The PDK used here is ASAP7 with modified .lib files: the timing, capacitance and power values were changed, while the .lef, .gds and wire RC files are unchanged. All results below are for the modified .lib, and differ from what the original PDK gives.

### config.mk
export PLATFORM = asap7
export DESIGN_NAME = pmp_match_core
export DESIGN_NICKNAME = d
export VERILOG_FILES = /design/src/rtl/pmp_pkg.sv /design/src/rtl/pmp_window_cmp.sv /design/src/rtl/pmp_match_core.sv
export SDC_FILE = /design/constraint.sdc
export NUM_CORES = 1
export LEC_CHECK = 0
export BUFFER_PORTS_ARGS = -buffer_cell BUFx2_ASAP7_75t_R
export CAP_MARGIN = 40
export CORE_ASPECT_RATIO = 1.4
export CORE_UTILIZATION = 60
export CORNER = TC
export CTS_BUF_LIST = BUFx8_ASAP7_75t_R
export CTS_CLUSTER_DIAMETER = 10
export DETAILED_ROUTE_END_ITERATION = 12
export PLACE_DENSITY = 0.8
export RECOVER_POWER = 100
export SLEW_MARGIN = 10
export SYNTH_ARGS = -nofsm -noshare
export SYNTH_HDL_FRONTEND = slang
export SYNTH_SLANG_ARGS = --single-unit
export TC_NLDM_LIB_FILES = /design/modified/asap7sc7p5t_AO_RVT_TT_nldm_211120.lib /design/modified/asap7sc7p5t_INVBUF_RVT_TT_nldm_220122.lib /design/modified/asap7sc7p5t_OA_RVT_TT_nldm_211120.lib /design/modified/asap7sc7p5t_SIMPLE_RVT_TT_nldm_211120.lib /design/modified/asap7sc7p5t_SEQ_RVT_TT_nldm_220123.lib
### constraint.sdc
# times in ps, capacitances in fF
create_clock -name clk -period 590 [get_ports clk]
set_input_delay 177 -clock clk [delete_from_list [all_inputs] [get_ports clk]]
set_output_delay 177 -clock clk [all_outputs]
set_load 0.5 [all_outputs]
### src/rtl/pmp_pkg.sv
// pmp_pkg: shared state encoding and default sizing for the PMP pattern matcher.
package pmp_pkg;
  typedef enum logic [1:0] {IDLE, SCAN, DONE} state_t;
  localparam int MAX_PAT_DEF = 8;
  localparam int CHAR_W_DEF = 8;
endpackage

### src/rtl/pmp_window_cmp.sv
// pmp_window_cmp: sliding window of recent text chars compared against the pattern.
// hit reflects the window as it will look after the current char shifts in.
module pmp_window_cmp
  import pmp_pkg::*;
#(
  parameter int MAX_PAT = MAX_PAT_DEF,
  parameter int CHAR_W = CHAR_W_DEF,
  parameter int LEN_W = $clog2(MAX_PAT + 1),
  parameter int IDX_W = $clog2(MAX_PAT)
) (
  input  logic                             clk,
  input  logic                             reset,
  input  logic                             clr,
  input  logic                             shift,
  input  logic [CHAR_W-1:0]                din,
  input  logic [MAX_PAT-1:0][CHAR_W-1:0]   pattern,
  input  logic [LEN_W-1:0]                 pat_len,
  output logic                             hit
);
  logic [MAX_PAT-1:0][CHAR_W-1:0] win, nxt;
  assign nxt = {win[MAX_PAT-2:0], din};
  always_ff @(posedge clk) begin
    if (reset || clr) win <= '0;
    else if (shift) win <= nxt;
  end
  // pattern char k lines up with the window slot pat_len-1-k (oldest char first)
  always_comb begin
    hit = 1'b1;
    for (int k = 0; k < MAX_PAT; k++)
      if (LEN_W'(k) < pat_len && nxt[IDX_W'(pat_len - LEN_W'(k) - LEN_W'(1))] != pattern[k]) hit = 1'b0;
  end
endmodule

### src/rtl/pmp_match_core.sv
// pmp_match_core: streaming pattern matcher counting overlapping occurrences in a text.
module pmp_match_core
  import pmp_pkg::*;
#(
  parameter int MAX_PAT = MAX_PAT_DEF,
  parameter int CHAR_W = CHAR_W_DEF,
  parameter int CNT_W = 16
) (
  input  logic                           clk,
  input  logic                           reset,
  input  logic                           start,
  input  logic [$clog2(MAX_PAT+1)-1:0]   pat_len,
  input  logic                           pat_we,
  input  logic [$clog2(MAX_PAT)-1:0]     pat_idx,
  input  logic [CHAR_W-1:0]              pat_data,
  input  logic                           txt_valid,
  output logic                           txt_ready,
  input  logic [CHAR_W-1:0]              txt_data,
  input  logic                           txt_last,
  output logic                           busy,
  output logic                           done,
  output logic                           err,
  output logic                           found,
  output logic                           match_pulse,
  output logic [CNT_W-1:0]               match_count,
  output logic [CNT_W-1:0]               first_pos
);
  localparam int LEN_W = $clog2(MAX_PAT + 1);
  localparam int IDX_W = $clog2(MAX_PAT);
  state_t state, state_nxt;
  logic [MAX_PAT-1:0][CHAR_W-1:0] pattern;
  logic [LEN_W-1:0] len_q;
  logic [CNT_W-1:0] pos;
  logic [CNT_W:0] seen;
  logic accept, legal, hit, match;
  assign legal = pat_len != '0 && pat_len <= LEN_W'(MAX_PAT);
  assign txt_ready = state == SCAN;
  assign busy = state == SCAN;
  assign done = state == DONE;
  assign accept = txt_valid && txt_ready;
  // one extra bit so a saturated pos still admits matches
  assign seen = {1'b0, pos} + (CNT_W+1)'(1);
  assign match = accept && hit && seen >= (CNT_W+1)'(len_q);
  always_comb
    state_nxt = start ? (legal ? SCAN : DONE) : (state == SCAN && accept && txt_last) ? DONE : state;
  pmp_window_cmp #(.MAX_PAT(MAX_PAT), .CHAR_W(CHAR_W), .LEN_W(LEN_W), .IDX_W(IDX_W)) u_win (
    .clk(clk),
    .reset(reset),
    .clr(start),
    .shift(accept),
    .din(txt_data),
    .pattern(pattern),
    .pat_len(len_q),
    .hit(hit)
  );
  always_ff @(posedge clk) begin
    if (reset) begin
      state <= IDLE;
      pattern <= '0;
      len_q <= '0;
      pos <= '0;
      match_count <= '0;
      first_pos <= '0;
      found <= 1'b0;
      match_pulse <= 1'b0;
      err <= 1'b0;
    end else begin
      state <= state_nxt;
      if (pat_we && state != SCAN) pattern[pat_idx] <= pat_data;
      match_pulse <= !start && match;
      if (start) begin
        len_q <= pat_len;
        pos <= '0;
        match_count <= '0;
        first_pos <= '0;
        found <= 1'b0;
        err <= !legal;
      end else if (accept) begin
        pos <= &pos ? pos : pos + CNT_W'(1);
        if (match) begin
          match_count <= &match_count ? match_count : match_count + CNT_W'(1);
          found <= 1'b1;
          if (!found) first_pos <= pos - CNT_W'(len_q) + CNT_W'(1);
        end
      end
    end
  end
endmodule

### asap7_excerpts/config.mk
# From asap7/config.mk (excerpt)
# The design's config.mk overrides what is set with ?=.
export DONT_USE_CELLS          = *x1p*_ASAP7* *xp*_ASAP7*
export DONT_USE_CELLS          += SDF* ICG*
export IO_PLACER_H             ?= M4
export IO_PLACER_V             ?= M5
export PLACE_DENSITY ?= 0.60
export MIN_ROUTING_LAYER       ?= M2
export MIN_CLK_ROUTING_LAYER   ?= M4
export MAX_ROUTING_LAYER       ?= M7
### asap7_excerpts/tech.lef
# From asap7/lef/asap7_tech_1x_201209.lef (excerpt)
LAYER M1
  TYPE ROUTING ;
  DIRECTION VERTICAL ;
  PITCH 0.036 ;
  WIDTH 0.018 ;
END M1
LAYER M2
  TYPE ROUTING ;
  DIRECTION HORIZONTAL ;
  WIDTH 0.018 ;
  PITCH 0.045 0.036 ;
END M2
LAYER M3
  TYPE ROUTING ;
  DIRECTION VERTICAL ;
  PITCH 0.036 ;
  WIDTH 0.018 ;
END M3
LAYER M4
  TYPE ROUTING ;
  DIRECTION HORIZONTAL ;
  PITCH 0.048 ;
  WIDTH 0.024 ;
END M4
LAYER M5
  TYPE ROUTING ;
  DIRECTION VERTICAL ;
  PITCH 0.048 ;
  WIDTH 0.024 ;
END M5
LAYER M6
  TYPE ROUTING ;
  DIRECTION HORIZONTAL ;
  PITCH 0.064 ;
  WIDTH 0.032 ;
END M6
LAYER M7
  TYPE ROUTING ;
  DIRECTION VERTICAL ;
  PITCH 0.064 ;
  WIDTH 0.032 ;
  TYPE ROUTING ;
  DIRECTION VERTICAL ;
END M7
# From asap7/lef/asap7sc7p5t_28_R_1x_220121a.lef (excerpt)
SITE asap7sc7p5t
  CLASS CORE ;
  SIZE 0.054 BY 0.270 ;
END asap7sc7p5t
### asap7_excerpts/setRC.tcl
# From asap7/setRC.tcl (excerpt)
# kohm/um and fF/um, for estimates until the routed wires are extracted.
set_layer_rc -layer M2 -resistance 4.62311E-02 -capacitance 1.84542E-01
set_layer_rc -layer M3 -resistance 3.63251E-02 -capacitance 1.53955E-01
set_layer_rc -layer M4 -resistance 2.03083E-02 -capacitance 1.89434E-01
set_layer_rc -layer M5 -resistance 1.93005E-02 -capacitance 1.71593E-01
set_layer_rc -layer M6 -resistance 1.18619E-02 -capacitance 1.76146E-01
set_layer_rc -layer M7 -resistance 1.25311E-02 -capacitance 1.47030E-01
set_wire_rc -signal -resistance 3.23151E-02 -capacitance 1.73323E-01
set_wire_rc -clock -resistance 5.13971E-02 -capacitance 1.44549E-01
### asap7_excerpts/modified/cells.lib
/* modified .lib (not the original values) */
/* An excerpt, not the whole library; the values are the modified ones that the flow read. It holds,
   for a selection of cell families, the type with the most total area after synthesis of run 1. It
   also covers part of the worst setup path after synthesis of run 1. Some of that path's arcs have
   their delay table, with only the index points near the path's slews and loads. Where several
   tables fit an arc's edges, the slowest sets its delay; tables that set no delay on this path are
   left out. Further tables are examples, with their first few index points only. Units and nominal
   conditions, the same in each file, are given once. Everything else is left out. */
/* /design/modified/asap7sc7p5t_AO_RVT_TT_nldm_211120.lib (modified) */
library (asap7sc7p5t_AO_RVT_TT_nldm_211120) {
  delay_model : table_lookup;
  capacitive_load_unit (1,ff);
  leakage_power_unit : "1pW";
  time_unit : "1ps";
  voltage_unit : "1V";
  nom_voltage : 0.7;
  lu_table_template (delay_template_7x7_x1) {
    variable_1 : input_net_transition;
    variable_2 : total_output_net_capacitance;
  }
  cell (AO22x1_ASAP7_75t_R) {
    area : 0.13122;
    pin (Y) {
      direction : output;
      function : "(A1 * A2) + (B1 * B2)";
      timing () {
        related_pin : "B1";
        timing_sense : positive_unate;
        timing_type : combinational;
        when : "(!A1 * A2 * B2)";
        cell_fall (delay_template_7x7_x1) {
          index_1 ("5, 10");
          index_2 ("0.72, 1.44, 2.88");
          values ( \
            "12.3916, 14.0474, 16.8344", \
            "13.0662, 14.7205, 17.5124" \
          );
        }
      }
    }
    pin (A1) {
      direction : input;
      capacitance : 0.373286;
      rise_capacitance : 0.373286;
      fall_capacitance : 0.372736;
    }
    pin (A2) {
      direction : input;
      capacitance : 0.408576;
      rise_capacitance : 0.404259;
      fall_capacitance : 0.408576;
    }
    pin (B1) {
      direction : input;
      capacitance : 0.396932;
      rise_capacitance : 0.396932;
      fall_capacitance : 0.391589;
    }
    pin (B2) {
      direction : input;
      capacitance : 0.423442;
      rise_capacitance : 0.423442;
      fall_capacitance : 0.423239;
    }
  }
  cell (AO31x2_ASAP7_75t_R) {
    area : 0.23328;
    leakage_power () {
      value : 149.59;
    }
    pin (Y) {
      direction : output;
      function : "(A1 * A2 * A3) + (B)";
    }
    pin (A1) {
      direction : input;
      capacitance : 1.10756;
      rise_capacitance : 1.09548;
      fall_capacitance : 1.10756;
    }
    pin (A2) {
      direction : input;
      capacitance : 1.03094;
      rise_capacitance : 1.03094;
      fall_capacitance : 1.02899;
    }
    pin (A3) {
      direction : input;
      capacitance : 1.02065;
      rise_capacitance : 1.02065;
      fall_capacitance : 1.01781;
    }
    pin (B) {
      direction : input;
      capacitance : 0.911775;
      rise_capacitance : 0.911775;
      fall_capacitance : 0.910546;
    }
  }
  cell (AOI211x1_ASAP7_75t_R) {
    area : 0.17496;
    pin (Y) {
      direction : output;
      function : "(!A1 * !B * !C) + (!A2 * !B * !C)";
      timing () {
        related_pin : "A2";
        timing_sense : negative_unate;
        timing_type : combinational;
        cell_rise (delay_template_7x7_x1) {
          index_1 ("10, 20");
          index_2 ("0.72, 1.44");
          values ( \
            "7.22275, 9.37705", \
            "8.24055, 10.4284" \
          );
        }
      }
    }
    pin (A1) {
      direction : input;
      capacitance : 0.821352;
      rise_capacitance : 0.813361;
      fall_capacitance : 0.821352;
    }
    pin (A2) {
      direction : input;
      capacitance : 0.905058;
      rise_capacitance : 0.889274;
      fall_capacitance : 0.905058;
    }
    pin (B) {
      direction : input;
      capacitance : 0.880672;
      rise_capacitance : 0.866963;
      fall_capacitance : 0.880672;
    }
    pin (C) {
      direction : input;
      capacitance : 0.96419;
      rise_capacitance : 0.96419;
      fall_capacitance : 0.96351;
    }
  }
}
/* /design/modified/asap7sc7p5t_INVBUF_RVT_TT_nldm_220122.lib (modified) */
library (asap7sc7p5t_INVBUF_RVT_TT_nldm_211120) {
  lu_table_template (delay_template_7x7_x1) {
    variable_1 : input_net_transition;
    variable_2 : total_output_net_capacitance;
  }
  cell (BUFx2_ASAP7_75t_R) {
    area : 0.0729;
    leakage_power () {
      value : 61.3917;
    }
    pin (Y) {
      direction : output;
      function : "A";
    }
    pin (A) {
      direction : input;
      capacitance : 0.587707;
      rise_capacitance : 0.587707;
      fall_capacitance : 0.587653;
    }
  }
  cell (BUFx6f_ASAP7_75t_R) {
    area : 0.1458;
    pin (Y) {
      direction : output;
      function : "A";
      timing () {
        related_pin : "A";
        timing_sense : positive_unate;
        timing_type : combinational;
        cell_fall (delay_template_7x7_x1) {
          index_1 ("10, 20, 40");
          index_2 ("5.76, 11.52, 23.04");
          values ( \
            "16.1483, 19.1999, 24.6443", \
            "19.0179, 22.0698, 27.5013", \
            "23.9779, 27.1358, 32.6118" \
          );
        }
      }
    }
    pin (A) {
      direction : input;
      capacitance : 1.32316;
      rise_capacitance : 1.32186;
      fall_capacitance : 1.32316;
    }
  }
  cell (INVx1_ASAP7_75t_R) {
    area : 0.04374;
    leakage_power () {
      value : 37.8575;
    }
    pin (Y) {
      direction : output;
      function : "!A";
      timing () {
        related_pin : "A";
        timing_sense : negative_unate;
        timing_type : combinational;
        cell_rise (delay_template_7x7_x1) {
          index_1 ("5, 10, 20");
          index_2 ("0.72, 1.44, 2.88");
          values ( \
            "5.66386, 8.06982, 12.7719", \
            "7.13348, 9.52504, 14.1966", \
            "9.50642, 12.5203, 17.355" \
          );
        }
      }
    }
    pin (A) {
      direction : input;
      capacitance : 0.725316;
      rise_capacitance : 0.725316;
      fall_capacitance : 0.724987;
    }
  }
}
/* /design/modified/asap7sc7p5t_OA_RVT_TT_nldm_211120.lib (modified) */
library (asap7sc7p5t_OA_RVT_TT_nldm_211120) {
  lu_table_template (delay_template_7x7_x1) {
    variable_1 : input_net_transition;
    variable_2 : total_output_net_capacitance;
  }
  power_lut_template (power_template_7x7_x1) {
    variable_1 : input_transition_time;
    variable_2 : total_output_net_capacitance;
  }
  cell (OA211x2_ASAP7_75t_R) {
    area : 0.11664;
    leakage_power () {
      value : 83.9764;
    }
    pin (Y) {
      direction : output;
      function : "(A1 * B * C) + (A2 * B * C)";
      internal_power () {
        related_pin : "C";
        when : "(!A1 * A2 * B)";
        rise_power (power_template_7x7_x1) {
          index_1 ("5, 10");
          index_2 ("1.44, 2.88, 5.76");
          values ( \
            "0.348481, 0.359928, 0.374553", \
            "0.344831, 0.356536, 0.372165" \
          );
        }
      }
    }
    pin (A1) {
      direction : input;
      capacitance : 0.614996;
      rise_capacitance : 0.608735;
      fall_capacitance : 0.614996;
    }
    pin (A2) {
      direction : input;
      capacitance : 0.651304;
      rise_capacitance : 0.65098;
      fall_capacitance : 0.651304;
    }
    pin (B) {
      direction : input;
      capacitance : 0.496203;
      rise_capacitance : 0.496203;
      fall_capacitance : 0.488312;
    }
    pin (C) {
      direction : input;
      capacitance : 0.509612;
      rise_capacitance : 0.509612;
      fall_capacitance : 0.498779;
    }
  }
  cell (OA21x2_ASAP7_75t_R) {
    area : 0.10206;
    pin (Y) {
      direction : output;
      function : "(A1 * B) + (A2 * B)";
      timing () {
        related_pin : "A2";
        timing_sense : positive_unate;
        timing_type : combinational;
        cell_fall (delay_template_7x7_x1) {
          index_1 ("10, 20, 40, 80");
          index_2 ("1.44, 2.88");
          values ( \
            "12.3053, 14.0029", \
            "13.8491, 15.546", \
            "16.7982, 18.5049", \
            "21.0353, 22.8471" \
          );
        }
      }
    }
    pin (A1) {
      direction : input;
      capacitance : 0.698902;
      rise_capacitance : 0.689403;
      fall_capacitance : 0.698902;
    }
    pin (A2) {
      direction : input;
      capacitance : 0.736963;
      rise_capacitance : 0.735744;
      fall_capacitance : 0.736963;
    }
    pin (B) {
      direction : input;
      capacitance : 0.721544;
      rise_capacitance : 0.721544;
      fall_capacitance : 0.71204;
    }
  }
}
/* /design/modified/asap7sc7p5t_SIMPLE_RVT_TT_nldm_211120.lib (modified) */
library (asap7sc7p5t_SIMPLE_RVT_TT_nldm_211120) {
  lu_table_template (delay_template_7x7_x1) {
    variable_1 : input_net_transition;
    variable_2 : total_output_net_capacitance;
  }
  power_lut_template (power_template_7x7_x1) {
    variable_1 : input_transition_time;
    variable_2 : total_output_net_capacitance;
  }
  cell (AND2x2_ASAP7_75t_R) {
    area : 0.08748;
    leakage_power () {
      value : 91.3695;
    }
    pin (Y) {
      direction : output;
      function : "(A * B)";
      timing () {
        related_pin : "A";
        timing_sense : positive_unate;
        timing_type : combinational;
        cell_rise (delay_template_7x7_x1) {
          index_1 ("5, 10");
          index_2 ("1.44, 2.88");
          values ( \
            "12.3616, 14.6411", \
            "13.1322, 15.4048" \
          );
        }
      }
    }
    pin (A) {
      direction : input;
      capacitance : 0.604158;
      rise_capacitance : 0.604158;
      fall_capacitance : 0.587629;
    }
    pin (B) {
      direction : input;
      capacitance : 0.657902;
      rise_capacitance : 0.657531;
      fall_capacitance : 0.657902;
    }
  }
  cell (FAx1_ASAP7_75t_R) {
    area : 0.20412;
    leakage_power () {
      value : 142.167;
    }
    pin (CON) {
      direction : output;
      function : "(!A * !B) + (!A * !CI) + (!B * !CI)";
      timing () {
        related_pin : "A";
        timing_sense : negative_unate;
        timing_type : combinational;
        cell_rise (delay_template_7x7_x1) {
          index_1 ("5, 10, 20");
          index_2 ("0.72, 1.44, 2.88");
          values ( \
            "11.4633, 14.826, 21.5146", \
            "12.4181, 15.8129, 22.4934", \
            "14.1267, 17.5173, 24.2243" \
          );
        }
      }
    }
    pin (SN) {
      direction : output;
      function : "(A * B * !CI) + (A * !B * CI) + (!A * B * CI) + (!A * !B * !CI)";
    }
    pin (A) {
      direction : input;
      capacitance : 2.06446;
      rise_capacitance : 2.06032;
      fall_capacitance : 2.06446;
    }
    pin (B) {
      direction : input;
      capacitance : 2.25628;
      rise_capacitance : 2.25532;
      fall_capacitance : 2.25628;
    }
    pin (CI) {
      direction : input;
      capacitance : 1.68874;
      rise_capacitance : 1.6863;
      fall_capacitance : 1.68874;
    }
  }
  cell (NAND2x1_ASAP7_75t_R) {
    area : 0.08748;
    leakage_power () {
      value : 41.056;
    }
    pin (Y) {
      direction : output;
      function : "(!A) + (!B)";
      timing () {
        related_pin : "A";
        timing_sense : negative_unate;
        timing_type : combinational;
        cell_rise (delay_template_7x7_x1) {
          index_1 ("5, 10");
          index_2 ("0.72, 1.44");
          values ( \
            "9.6507, 12.4074", \
            "11.246, 14.0932" \
          );
        }
      }
      internal_power () {
        related_pin : "B";
        rise_power (power_template_7x7_x1) {
          index_1 ("5, 10, 20");
          index_2 ("0.72, 1.44");
          values ( \
            "0.343194, 0.356846", \
            "0.329693, 0.340389", \
            "0.316336, 0.324475" \
          );
        }
      }
    }
    pin (A) {
      direction : input;
      capacitance : 0.950576;
      rise_capacitance : 0.950576;
      fall_capacitance : 0.915812;
    }
    pin (B) {
      direction : input;
      capacitance : 0.950718;
      rise_capacitance : 0.949289;
      fall_capacitance : 0.950718;
    }
  }
  cell (NOR3x1_ASAP7_75t_R) {
    area : 0.16038;
    leakage_power () {
      value : 37.4744;
    }
    pin (Y) {
      direction : output;
      function : "(!A * !B * !C)";
      timing () {
        related_pin : "B";
        timing_sense : negative_unate;
        timing_type : combinational;
        cell_fall (delay_template_7x7_x1) {
          index_1 ("10, 20");
          index_2 ("2.88, 5.76");
          values ( \
            "11.9226, 17.6863", \
            "13.9848, 19.8108" \
          );
        }
      }
    }
    pin (A) {
      direction : input;
      capacitance : 1.19741;
      rise_capacitance : 1.19741;
      fall_capacitance : 1.19461;
    }
    pin (B) {
      direction : input;
      capacitance : 1.16317;
      rise_capacitance : 1.11654;
      fall_capacitance : 1.16317;
    }
    pin (C) {
      direction : input;
      capacitance : 1.12403;
      rise_capacitance : 1.07248;
      fall_capacitance : 1.12403;
    }
  }
  cell (OR3x1_ASAP7_75t_R) {
    area : 0.08748;
    leakage_power () {
      value : 53.3447;
    }
    pin (Y) {
      direction : output;
      function : "(A) + (B) + (C)";
    }
    pin (A) {
      direction : input;
      capacitance : 0.573764;
      rise_capacitance : 0.573764;
      fall_capacitance : 0.57173;
    }
    pin (B) {
      direction : input;
      capacitance : 0.53647;
      rise_capacitance : 0.525491;
      fall_capacitance : 0.53647;
    }
    pin (C) {
      direction : input;
      capacitance : 0.536748;
      rise_capacitance : 0.524744;
      fall_capacitance : 0.536748;
    }
  }
  cell (OR4x1_ASAP7_75t_R) {
    area : 0.10206;
    pin (Y) {
      direction : output;
      function : "(A) + (B) + (C) + (D)";
      timing () {
        related_pin : "D";
        timing_sense : positive_unate;
        timing_type : combinational;
        cell_fall (delay_template_7x7_x1) {
          index_1 ("5, 10");
          index_2 ("0.72, 1.44");
          values ( \
            "23.8381, 26.4841", \
            "24.495, 27.1328" \
          );
        }
      }
    }
    pin (A) {
      direction : input;
      capacitance : 0.57829;
      rise_capacitance : 0.57829;
      fall_capacitance : 0.574723;
    }
    pin (B) {
      direction : input;
      capacitance : 0.535299;
      rise_capacitance : 0.524842;
      fall_capacitance : 0.535299;
    }
    pin (C) {
      direction : input;
      capacitance : 0.531344;
      rise_capacitance : 0.520918;
      fall_capacitance : 0.531344;
    }
    pin (D) {
      direction : input;
      capacitance : 0.550215;
      rise_capacitance : 0.538148;
      fall_capacitance : 0.550215;
    }
  }
  cell (XNOR2x2_ASAP7_75t_R) {
    area : 0.16038;
    leakage_power () {
      value : 151.384;
    }
    pin (Y) {
      direction : output;
      function : "(A * B) + (!A * !B)";
      timing () {
        related_pin : "A";
        timing_sense : positive_unate;
        timing_type : combinational;
        when : "B";
        cell_rise (delay_template_7x7_x1) {
          index_1 ("5, 10, 20");
          index_2 ("1.44, 2.88, 5.76");
          values ( \
            "13.4065, 15.669, 19.5545", \
            "14.1133, 16.3756, 20.2618", \
            "15.4897, 17.7444, 21.6162" \
          );
        }
      }
    }
    pin (A) {
      direction : input;
      capacitance : 1.06992;
      rise_capacitance : 1.06523;
      fall_capacitance : 1.06992;
    }
    pin (B) {
      direction : input;
      capacitance : 1.03438;
      rise_capacitance : 1.03438;
      fall_capacitance : 0.919347;
    }
  }
}
/* /design/modified/asap7sc7p5t_SEQ_RVT_TT_nldm_220123.lib (modified) */
library (asap7sc7p5t_SEQ_RVT_TT_nldm_220123) {
  lu_table_template (delay_template_7x7) {
    variable_1 : input_net_transition;
    variable_2 : total_output_net_capacitance;
  }
  power_lut_template (passive_power_template_7x1) {
    variable_1 : input_transition_time;
  }
  cell (DFFHQNx1_ASAP7_75t_R) {
    area : 0.2916;
    leakage_power () {
      value : 140.14;
    }
    pin (QN) {
      direction : output;
      function : "IQN";
      timing () {
        related_pin : "CLK";
        timing_sense : non_unate;
        timing_type : rising_edge;
        cell_rise (delay_template_7x7) {
          index_1 ("5, 10, 20");
          index_2 ("0.72, 1.44, 2.88");
          values ( \
            "26.2559, 28.9848, 33.4291", \
            "27.2223, 29.9542, 34.3996", \
            "29.047, 31.7797, 36.2245" \
          );
        }
      }
    }
    pin (CLK) {
      direction : input;
      capacitance : 0.583925;
      rise_capacitance : 0.583594;
      fall_capacitance : 0.583925;
      internal_power () {
        when : "(!D * !QN)";
        fall_power (passive_power_template_7x1) {
          index_1 ("5, 10, 20");
          values ( \
            "0.723035, 0.71871, 0.711278" \
          );
        }
      }
    }
    pin (D) {
      direction : input;
      capacitance : 0.687351;
      rise_capacitance : 0.687351;
      fall_capacitance : 0.683518;
    }
    ff (IQN,IQNN) {
      clocked_on : "CLK";
      next_state : "!D";
    }
  }
}
(results with the modified .lib)
## Cells and area after synthesis of run 1, for the excerpt's cell types

Instances and area:

| library cell | number | area (µm²) |
|---|---|---|
| DFFHQNx1 | 177 | 51.613 |
| OA211x2 | 220 | 25.661 |
| NAND2x1 | 202 | 17.671 |
| XNOR2x2 | 66 | 10.585 |
| BUFx2 | 105 | 7.654 |
| OA21x2 | 73 | 7.450 |
| OR3x1 | 73 | 6.386 |
| INVx1 | 134 | 5.861 |
| AO31x2 | 25 | 5.832 |
| NOR3x1 | 35 | 5.613 |
| AND2x2 | 50 | 4.374 |
| OR4x1 | 29 | 2.960 |
| AO22x1 | 16 | 2.100 |
| AOI211x1 | 10 | 1.750 |
| FAx1 | 2 | 0.408 |
| BUFx6f | 2 | 0.292 |
| other types (28) | 328 | 35.867 |
| total | 1547 | 192.077 |

## Worst setup path after synthesis of run 1, arc by arc

Ideal clock, no wire load.

| start of the path | value |
|---|---|
| path kind | input to register |
| input arrival | 177.0 ps |

Arc by arc:

| library cell | pins | transitions | input transition (ps) | load capacitance (fF) | arc delay (ps) |
|---|---|---|---|---|---|
| NOR2x1 | A->Y | fall->rise | 0.0 | 1.64 | 7.1 |
| NOR3x1 | B->Y | rise->fall | 12.3 | 3.60 | 13.8 |
| OA21x2 | A2->Y | fall->fall | 21.0 | 0.55 | 13.0 |
| OR4x1 | D->Y | fall->fall | 4.1 | 0.39 | 22.5 |
| AO22x1 | B1->Y | fall->fall | 7.6 | 0.45 | 12.1 |
| OR5x1 | C->Y | fall->fall | 4.8 | 1.54 | 31.2 |
| AO22x1 | B2->Y | fall->fall | 14.6 | 0.45 | 12.8 |
| OR5x1 | D->Y | fall->fall | 4.8 | 2.69 | 36.1 |
| OR3x2 | C->Y | fall->fall | 19.7 | 4.65 | 30.1 |
| BUFx6f | A->Y | fall->fall | 16.6 | 6.91 | 18.6 |
| AOI211x1 | A2->Y | fall->rise | 10.2 | 0.69 | 7.1 |

| at the end point | value |
|---|---|
| arrival time | 381.5 ps |
| data required time | 578.6 ps |
| path slack | 197.1 ps |

(results with the modified .lib)
==> impl_metrics.py, run 1 <==
metrics = {
    "clock_network": {
        "ctsRootBufferMaster": "BUFx8",
        "cts_setup_buffers": 0,
        "cts.repair.resized": 0,
        "cts.sinks": 177,
        "hold_buffers": 0,
        "clock_latency_ps": 59,
        "cts_made_buffers": 17,
        "clk_pin_slew_ps": 19,
        "clockBufferDepth": 2,
        "htreeDepth": 4,
        "cts_tree": "done",
    },
    "routing": {
        "via_per_inst": 8.53,
        "ant_nets": 0,
        "vias": 14500,
        "route.detailed.drc": 0,
        "wl_per_cell_um": 2.64,
        "initialDrtViolationCount": 366,
        "dr_wl_m3_mm": 2.55,
        "routedLengthm2_mm": 1.42,
        "wl_mm": 4.49,
        "drtPass1Iterations": 4,
        "routed-wl-m4_um": 342,
    },
    "pwr": {
        "clockPowerShare_pct": 31.9,
        "finalPower_uw": 1190,
        "ir_drop_mv": 2.42,
        "p_sw_uw": 330,
        "comb_power_share_pct": 28.2,
        "power_density_nw_per_um2": 5900,
        "total_leakage_power_uw": 0.103,
        "internal_power_uw": 855,
        "p_sw_share_pct": 27.9,
        "power_frac_seq_pct": 39.8,
    },
    "floorplanning": {
        "core-area_sq_um": 317,
        "die_h_um": 23.2,
        "initial_utilization_pct": 60.5,
        "dieArea_sq_um": 397,
        "row_count": 78,
        "die_w_um": 17.1,
        "num_io_pins": 67,
    },
    "sta": {
        "skew_ps": 5.72,
        "finalCritPeriodShare_pct": 82.4,
        "tightest_slew_ps": 229,
        "timing.slew.headroom_pct": 28.5,
        "drv_slew": 0,
        "finalHoldViolCount": 0,
        "tns_ps": 0,
        "finalSetupViolCount": 0,
        "max_freq_ghz": 2.06,
        "fin_crit_ps": 486,
        "rsz0062_at_grt": "false",
    },
    "placed_design": {
        "gp_congestion": 0.615,
        "port_buffers": 66,
        "hpwlAfterDp_mm": 3.34,
        "dp.cells": 1668,
    },
    "setup_path": {
        "critPathRequiredTime_ps": 643,
        "cp-end-kind": "flop",
        "startpoint_type": "flop",
        "worstPathArrival_ps": 539,
        "critPathKind": "reg2reg",
        "critPathMaxFanout": 58,
    },
    "synth": {
        "synth_comb_area_leader": "compound AO/OA/AOI/OAI gates",
        "yosysWarnings": 1,
        "ys.flop_type": "DFFHQNx1",
        "synth_compound_area_share_pct": 30.1,
        "synth-adder-area-share_pct": 0.349,
        "ys_ff_latch": 177,
        "yosysSeqAreaShare_pct": 26.9,
        "ys_types": 44,
        "yosys.area_share.simple_pct": 27.4,
        "synth-async-reset-ratio_pct": 0,
        "synth_nets": 1578,
        "syn-cell-area_sq_um": 192,
        "synth.avg_cell_area_sq_um": 0.124,
        "synthXorXnorAreaFrac_pct": 7.43,
        "netlist_instances": 1547,
    },
    "global_routing": {
        "grt_max_degree": 86,
        "grt_pass1_wl_mm": 6.77,
        "track_usage_pct": 13.4,
        "grt_pass1_vias": 12900,
        "grt_overflow": 0,
    },
    "finish": {
        "multiInputGateArea_sq_um": 125,
        "nNetsFinal": 1562,
        "final_core_util_pct": 63.3,
        "num_antenna_cells": 0,
        "fillers": 1691,
        "fin_cells": 1700,
        "layout_commonest_cell": "OA211x2",
        "drive_gt1_share_pct": 41.3,
        "register_area_sq_um": 51.6,
        "layout_common_cells": "OA211x2, NAND2x1, DFFHQNx1",
        "syn_to_final_growth_pct": 4.55,
    },
    "outcome": {
        "status": "finished, final reports clean",
    },
    "hold_path": {
        "min-delay-path-class": "reg2reg",
    },
    "job": {
        "maxCapViolations": 0,
    },
}
worst max-delay path, cell delays in order, from the launching register on:
cell	delay, ps
DFFHQNx3	44
BUFx24	25
BUFx6f	43
NAND2x1	24
OA211x2	17
NOR3x1	8
OR5x1	28
OA31x2	13
OR4x1	35
AOI22x1	10
AND5x1	27
BUFx2	60
NAND2x1	65
OA221x2	29
synth_stat cells (all sizes together), types with 18 or more instances:
| master | count | share of area, % |
|---|---|---|
| AO31 | 25 | 3.0 |
| DFFHQN | 177 | 27 |
| NOR3 | 35 | 2.9 |
| AND4 | 18 | 0.96 |
| OR2 | 41 | 1.9 |
| OR4 | 29 | 1.5 |
| INV | 135 | 3.1 |
| NAND2 | 203 | 9.3 |
| AND3 | 43 | 2.0 |
| OA21 | 73 | 3.9 |
| XNOR2 | 66 | 5.5 |
| AND2 | 50 | 2.3 |
| AO21 | 42 | 1.9 |
| OR3 | 74 | 3.4 |
| OAI21 | 26 | 1.6 |
| AOI21 | 18 | 1.1 |
| XOR2 | 23 | 1.9 |
| BUF | 119 | 4.8 |
| NOR2 | 36 | 1.6 |
| OA211 | 220 | 13 |
area by class of cell:
| class | instances | area share [%] |
|---|---|---|
| inverter | 135 | 2.96 |
| clock inverter | 15 | 1.72 |
| clock buffer | 17 | 1.48 |
| tap | 156 | 2.27 |
| timing repair buffer | 84 | 3.49 |
| multi-input combinational | 1116 | 62.4 |
| sequential | 177 | 25.7 |
per-layer routing:
metal,global-route usage [%],up-vias,share of wire (%)
M1,-,5478,-
M2,26.2,8029,32
M3,32.0,874,57
M4,2.05,119,7.6
M5,4.10,2,3.8
M6,0,0,0
M7,0,-,0
flip-flops by register name, summed over array words and instances, names as in the netlist:
name and count:
match_pulse 1, state 2, pattern 64, found 1, len_q 4, first_pos 16
err 1, match_count 16, pos 16, u_win.nxt 56
power by group through the flow:
stage	logic, uW	clock network, uW	registers (uW)
after floorplan	307	0	486
after global placement	324	0	492
after detailed placement	332	0	489
after CTS	333	379	473
after global routing	342	390	472
final	335	378	472
path summary, 6_finish.rpt:
check,start,endpoint,slack [ps],depth (start not counted)
setup reg to reg,len_q[1]$_SDFFE_PP0P_,match_count[14]$_SDFFE_PP0P_,104,13
hold / removal,err$_SDFFE_PP0P_,err$_SDFFE_PP0P_,28,1
setup / recovery,len_q[1]$_SDFFE_PP0P_,match_count[14]$_SDFFE_PP0P_,104,13
hold reg to reg,err$_SDFFE_PP0P_,err$_SDFFE_PP0P_,28,1
logic make-up (layout without fill, tap and decap cells):
logic type	Yosys count	after routing
AOI/OAI and AO/OA	469	469
xor gates and xnor gates	89	89
adders and majority gates	4	4
buffers and inverters	254	251
DFF	177	177
and+or+nand+nor	554	554
stage by stage:
step	area [sq um]	hold WS (ps)	setup slack (ps)
after floorplan	192	26.9	197
final	201	27.8	104
after global placement	194	27.7	119
after detailed placement	195	27.8	119
after CTS	201	27.8	157
after global routing	201	28.6	106
Power figures use the tool's default switching activity.
==> run 2, diff against run 1 <==
clock period = 460 ps   (was 590 ps; I/O delays follow)
(results with the modified .lib)
==> impl_metrics.py, run 2 (same netlist as run 1, synthesis figures left out) <==
metrics = {
    "outcome": {
        "status": "finished, final reports clean",
    },
    "clock_network": {
        "hold_buffers": 0,
        "clock_latency_ps": 57,
        "cts_made_buffers": 17,
        "cts.sinks": 177,
        "clockBufferDepth": 2,
        "clk_pin_slew_ps": 17,
        "htreeDepth": 4,
        "ctsRootBufferMaster": "BUFx8",
        "cts.repair.resized": 0,
        "cts_tree": "done",
        "cts_setup_buffers": 0,
    },
    "floorplanning": {
        "core-area_sq_um": 317,
        "num_io_pins": 67,
        "die_w_um": 17.1,
        "die_h_um": 23.2,
        "row_count": 78,
        "initial_utilization_pct": 60.5,
        "dieArea_sq_um": 397,
    },
    "finish": {
        "fin_cells": 1704,
        "layout_common_cells": "OA211x2, NAND2x1, DFFHQNx1",
        "largest_reg_flops": 64,
        "top_register": "pattern",
        "nNetsFinal": 1566,
        "layout_commonest_cell": "OA211x2",
        "final_cell_area_sq_um": 199,
        "num_antenna_cells": 0,
        "fillers": 1685,
        "drive_gt1_share_pct": 41.3,
        "syn_to_final_growth_pct": 3.80,
    },
    "global_routing": {
        "grt_pass1_vias": 12600,
        "grt_max_degree": 86,
        "grt_pass1_wl_mm": 6.70,
        "grt_overflow": 0,
        "track_usage_pct": 13.3,
    },
    "routing": {
        "route.detailed.drc": 0,
        "ant_nets": 0,
        "wl_per_cell_um": 2.62,
        "via_per_inst": 8.42,
        "initialDrtViolationCount": 370,
        "wl_mm": 4.47,
        "drtPass1Iterations": 4,
        "vias": 14300,
    },
    "hold_path": {
        "min-delay-path-class": "reg2reg",
    },
    "setup_path": {
        "critPathKind": "reg2reg",
        "critPathRequiredTime_ps": 512,
        "cp-end-kind": "flop",
        "startpoint_type": "flop",
        "critPathMaxFanout": 46,
        "worstPathArrival_ps": 459,
    },
    "sta": {
        "fin_crit_ps": 407,
        "finalCritPeriodShare_pct": 88.5,
        "skew_ps": 5.29,
        "tns_ps": 0,
        "finalSetupViolCount": 0,
        "drv_slew": 0,
        "tightest_slew_ps": 215,
        "timing.slew.headroom_pct": 32.9,
        "max_freq_ghz": 2.46,
        "finalHoldViolCount": 0,
        "rsz0062_at_grt": "false",
    },
    "job": {
        "maxCapViolations": 0,
    },
    "pwr": {
        "ir_drop_mv": 3.25,
        "total_leakage_power_uw": 0.103,
        "power_density_nw_per_um2": 7480,
    },
    "placed_design": {
        "dp.cells": 1672,
        "hpwlAfterDp_mm": 3.39,
        "port_buffers": 66,
        "placed_area_sq_um": 195,
        "gp_congestion": 0.605,
    },
}
## run 2: cell count changes in the layout (fill, tap and decap cells not counted), sizes merged
cell and change:
CKINVDC -7, INV +7, BUF +4
## run 2: metal layers
layer	vias up	routed length (um)	global-route usage [%]	share of wire (%)
M1	5486	-	-	-
M2	7902	1430	25.7	32
M4	124	321	2.05	7.2
M5	2	156	3.78	3.5
M3	825	2560	32.2	57
M7	-	3	0.114	0.067
M6	2	0	0	0
## run 2: worst max-delay path, cell delays in order (launching register included)
cell and delay, ps:
DFFHQNx3 57, BUFx6f 34, OR3x1 33, NAND2x1 61, OR3x1 23, AND3x1 18
OAI22x1 7, OR5x1 32, AO22x1 13, OR5x1 39, OR3x1 47, OA211x2 21
## run 2: worst paths after layout
| check | from | depth (start not counted) | endpoint | slack [ps] |
|---|---|---|---|---|
| max | len_q[1]$_SDFFE_PP0P_ | 11 | first_pos[10]$_SDFFE_PP0P_ | 53 |
| max reg2reg | len_q[1]$_SDFFE_PP0P_ | 11 | first_pos[10]$_SDFFE_PP0P_ | 53 |
| min | err$_SDFFE_PP0P_ | 1 | err$_SDFFE_PP0P_ | 28 |
| min reg2reg | err$_SDFFE_PP0P_ | 1 | err$_SDFFE_PP0P_ | 28 |
## run 2: cell type report
cell class,count,area [sq um],share of cell area (%)
multi-input cells,1116,125,62.8
well taps,156,4.55,2.28
clock buffers,17,2.97,1.49
repair buffers,88,7.28,3.65
inverters,135,5.93,2.98
flip-flops and latches,177,51.6,25.9
clock inverters,15,1.82,0.914
## run 2: power breakdown
group          total [uW]  leakage [uW]  switching [uW]  internal [uW]
clock network         456       0.00307             217            239
registers             608        0.0238            16.0            592
logic                 428        0.0761             172            256
total                1490         0.103             405           1090
## run 2: through the flow
step / worst slack, ps / total power (uW) / hold slack, ps / utilization (%)
after global routing: 47.4 / 1510 / 28.7 / 62.8
final: 53.1 / 1490 / 27.7 / 62.8
after CTS: 97.2 / 1490 / 27.7 / 62.9
after detailed placement: 81.2 / 1050 / 27.7 / 61.4
after floorplan: 106 / 1020 / 26.9 / -
after global placement: 81.3 / 1050 / 27.6 / 61.3
==> run 3, diff against run 2 <==
--- a/config.mk
+++ b/config.mk
@@ -9,3 +9,2 @@
 export CAP_MARGIN = 40
-export CORE_ASPECT_RATIO = 1.4
 export CORE_UTILIZATION = 60
@@ -20,2 +19,4 @@
 export SYNTH_HDL_FRONTEND = slang
+export SYNTH_HIERARCHICAL = 1
+export SYNTH_MINIMUM_KEEP_SIZE = 0
 export SYNTH_SLANG_ARGS = --single-unit
--- a/constraint.sdc
+++ b/constraint.sdc
@@ -4,2 +4,2 @@
 set_output_delay 138 -clock clk [all_outputs]
-set_load 0.5 [all_outputs]
+set_load 5 [all_outputs]
(results with the modified .lib)
==> impl_metrics.py, run 3 <==
metrics = {
    "sta": {
        "timing.slew.headroom_pct": 38.6,
        "max_freq_ghz": 2.34,
        "finalSetupViolCount": 0,
        "skew_ps": 6.04,
        "rsz0062_at_grt": "false",
        "drv_slew": 0,
        "finalCritPeriodShare_pct": 92.9,
        "fin_crit_ps": 427,
        "tightest_slew_ps": 196,
        "tns_ps": 0,
        "finalHoldViolCount": 0,
    },
    "setup_path": {
        "reg2reg_from": "len_q[1]$_SDFFE_PP0P_",
        "rrSetupSlack_ps": 33,
        "startpoint_type": "flop",
        "ff2ff_path_depth": 14,
        "worstPathArrival_ps": 477,
        "r2r_end": "first_pos[2]$_SDFFE_PP0P_",
        "critPathMaxFanout": 69,
        "cp-end-kind": "flop",
        "critPathRequiredTime_ps": 510,
        "critPathKind": "reg2reg",
    },
    "synth": {
        "ys_ff_latch": 177,
        "synth.avg_cell_area_sq_um": 0.120,
        "synth_top_area_cell": "DFFHQNx1",
        "synth_area_leaders": "DFFHQNx1, OA211x2, NAND2x1",
        "synth_top_area_share_pct": 26.8,
        "synth_nets": 1633,
        "synthTopCellsByCount": "NAND2x1, INVx1, OA211x2",
        "synth-async-reset-ratio_pct": 0,
        "yosysWarnings": 33,
        "yosysSeqAreaShare_pct": 26.8,
        "ys_types": 47,
        "yosysMostFrequentCell": "NAND2x1",
        "netlist_instances": 1601,
        "syn-cell-area_sq_um": 192,
        "ys.flop_type": "DFFHQNx1",
    },
    "placed_design": {
        "gp_congestion": 0.614,
        "dp.cells": 1697,
        "hpwlAfterDp_mm": 3.05,
        "port_buffers": 66,
    },
    "routing": {
        "route.detailed.drc": 0,
        "wl_mm": 4.06,
        "vias": 14200,
        "ant_nets": 0,
        "via_per_inst": 8.24,
        "drtPass1Iterations": 4,
        "wl_per_cell_um": 2.35,
        "initialDrtViolationCount": 442,
    },
    "floorplanning": {
        "die_w_um": 19.9,
        "num_io_pins": 67,
        "initial_utilization_pct": 60.4,
        "die_h_um": 19.9,
        "core-area_sq_um": 319,
        "dieArea_sq_um": 396,
        "row_count": 66,
    },
    "finish": {
        "nNetsFinal": 1616,
        "syn_to_final_growth_pct": 2.30,
        "drive_gt1_share_pct": 37.3,
        "fin_cells": 1727,
        "largest_reg_flops": 64,
        "top_register": "pattern",
        "layout_commonest_cell": "NAND2x1",
        "layout_common_cells": "NAND2x1, INVx1, OA211x2",
        "num_antenna_cells": 0,
        "fillers": 1671,
    },
    "clock_network": {
        "htreeDepth": 4,
        "hold_buffers": 0,
        "clockBufferDepth": 2,
        "cts_tree": "done",
        "cts_made_buffers": 17,
        "cts.repair.resized": 0,
        "cts.sinks": 177,
        "clk_pin_slew_ps": 20,
        "cts_setup_buffers": 0,
        "clock_latency_ps": 57,
        "ctsRootBufferMaster": "BUFx8",
    },
    "pwr": {
        "ir_drop_mv": 3.29,
        "total_leakage_power_uw": 0.103,
        "power_density_nw_per_um2": 7560,
    },
    "global_routing": {
        "track_usage_pct": 12.5,
        "grt_max_degree": 71,
        "grt_pass1_wl_mm": 6.28,
        "grt_pass1_vias": 12700,
        "grt_overflow": 0,
    },
    "job": {
        "maxCapViolations": 0,
    },
    "hold_path": {
        "min-delay-path-class": "reg2reg",
        "min_path_cells": 1,
        "min_to": "match_count[15]$_SDFFE_PP0P_",
        "worstHoldStart": "match_count[15]$_SDFFE_PP0P_",
    },
    "outcome": {
        "status": "finished, final reports clean",
    },
}
run 3: cell types whose count changed after synthesis, moves of 14 or more:
| cell | delta |
|---|---|
| INVx1 | +68 |
| BUFx2 | -14 |
| AO21x1 | +18 |
| OR2x2 | -17 |
| OA211x2 | -24 |
| NOR3x1 | -32 |
| AO31x2 | -22 |
| OR3x1 | +20 |
run 3: where the power goes:
part	total [uW]	switching (uW)	internal, uW
combinational	435	181	254
clock	452	214	237
sequential	602	10.3	591
run 3: critical path: stages (launching register included):
cell,delay (ps)
DFFHQNx1,44
INVx3,25
BUFx10,33
NAND2x1,30
OA211x2,23
OR3x1,18
OA31x2,14
XOR2x2,15
OR4x1,23
OR5x1,25
OA211x2,17
NOR3x1,11
AND3x1,41
NAND2x1,41
OA211x2,22
run 3: through the flow:
step / power [uW] / utilization [%] / worst slack [ps] / cell area (sq um) / hold WS (ps)
2_1_floorplan: 1040 / - / 83.0 / 192 / 28.5
3_3_place_gp: 1050 / 60.3 / 51.4 / 192 / 29.1
3_5_place_dp: 1050 / 60.3 / 50.6 / 192 / 29.7
4_1_cts: 1490 / 61.9 / 55.0 / 197 / 29.6
5_1_grt: 1510 / 61.8 / 30.4 / 197 / 30.1
6_report: 1490 / 61.8 / 32.7 / 197 / 29.6
run 3: area by class of cell:
| class | count | area, sq um | share of cell area, % |
|---|---|---|---|
| repair buffers | 84 | 6.59 | 3.35 |
| clock buffers | 17 | 2.97 | 1.51 |
| multi-input cells | 1101 | 121 | 61.4 |
| inverters | 203 | 8.94 | 4.54 |
| flip-flops and latches | 177 | 51.6 | 26.2 |
| well taps | 132 | 3.85 | 1.96 |
| clock inverters | 13 | 1.94 | 0.986 |
run 3: metal layers:
metal  part of all wire [%]  up-vias  routed length, um  track usage [%]
M7                        0        -                  0                0
M6                        0        0                  0                0
M5                      1.7        0                 70             2.25
M4                       12       56                507             2.95
M3                       49      949               2000             25.6
M2                       36     7714               1480             29.6
M1                        -     5507                  -                -
run 3: worst max path at each step:
| stage | from | endpoint | slack (ps) | cells after the start |
|---|---|---|---|---|
| 3_5_place_dp | txt_data[0] | first_pos[8]$_SDFFE_PP0P_ | 51 | 14 |
| 6_report | len_q[1]$_SDFFE_PP0P_ | first_pos[2]$_SDFFE_PP0P_ | 33 | 14 |
| 4_1_cts | len_q[1]$_SDFFE_PP0P_ | first_pos[8]$_SDFFE_PP0P_ | 55 | 15 |
| 2_1_floorplan | txt_data[0] | match_count[13]$_SDFFE_PP0P_ | 83 | 14 |
| 5_1_grt | len_q[1]$_SDFFE_PP0P_ | first_pos[2]$_SDFFE_PP0P_ | 30 | 14 |
| 3_3_place_gp | txt_data[0] | first_pos[8]$_SDFFE_PP0P_ | 51 | 14 |
run 3: cells by family after synthesis:
group / count (synthesis) / synth area share, %
and+or+nand+nor: 568 / 27.7
DFF: 177 / 26.8
adders and majority gates: 3 / 0.318
AOI/OAI and AO/OA: 442 / 27.6
xor gates and xnor gates: 88 / 7.36
buffers and inverters: 323 / 10.2
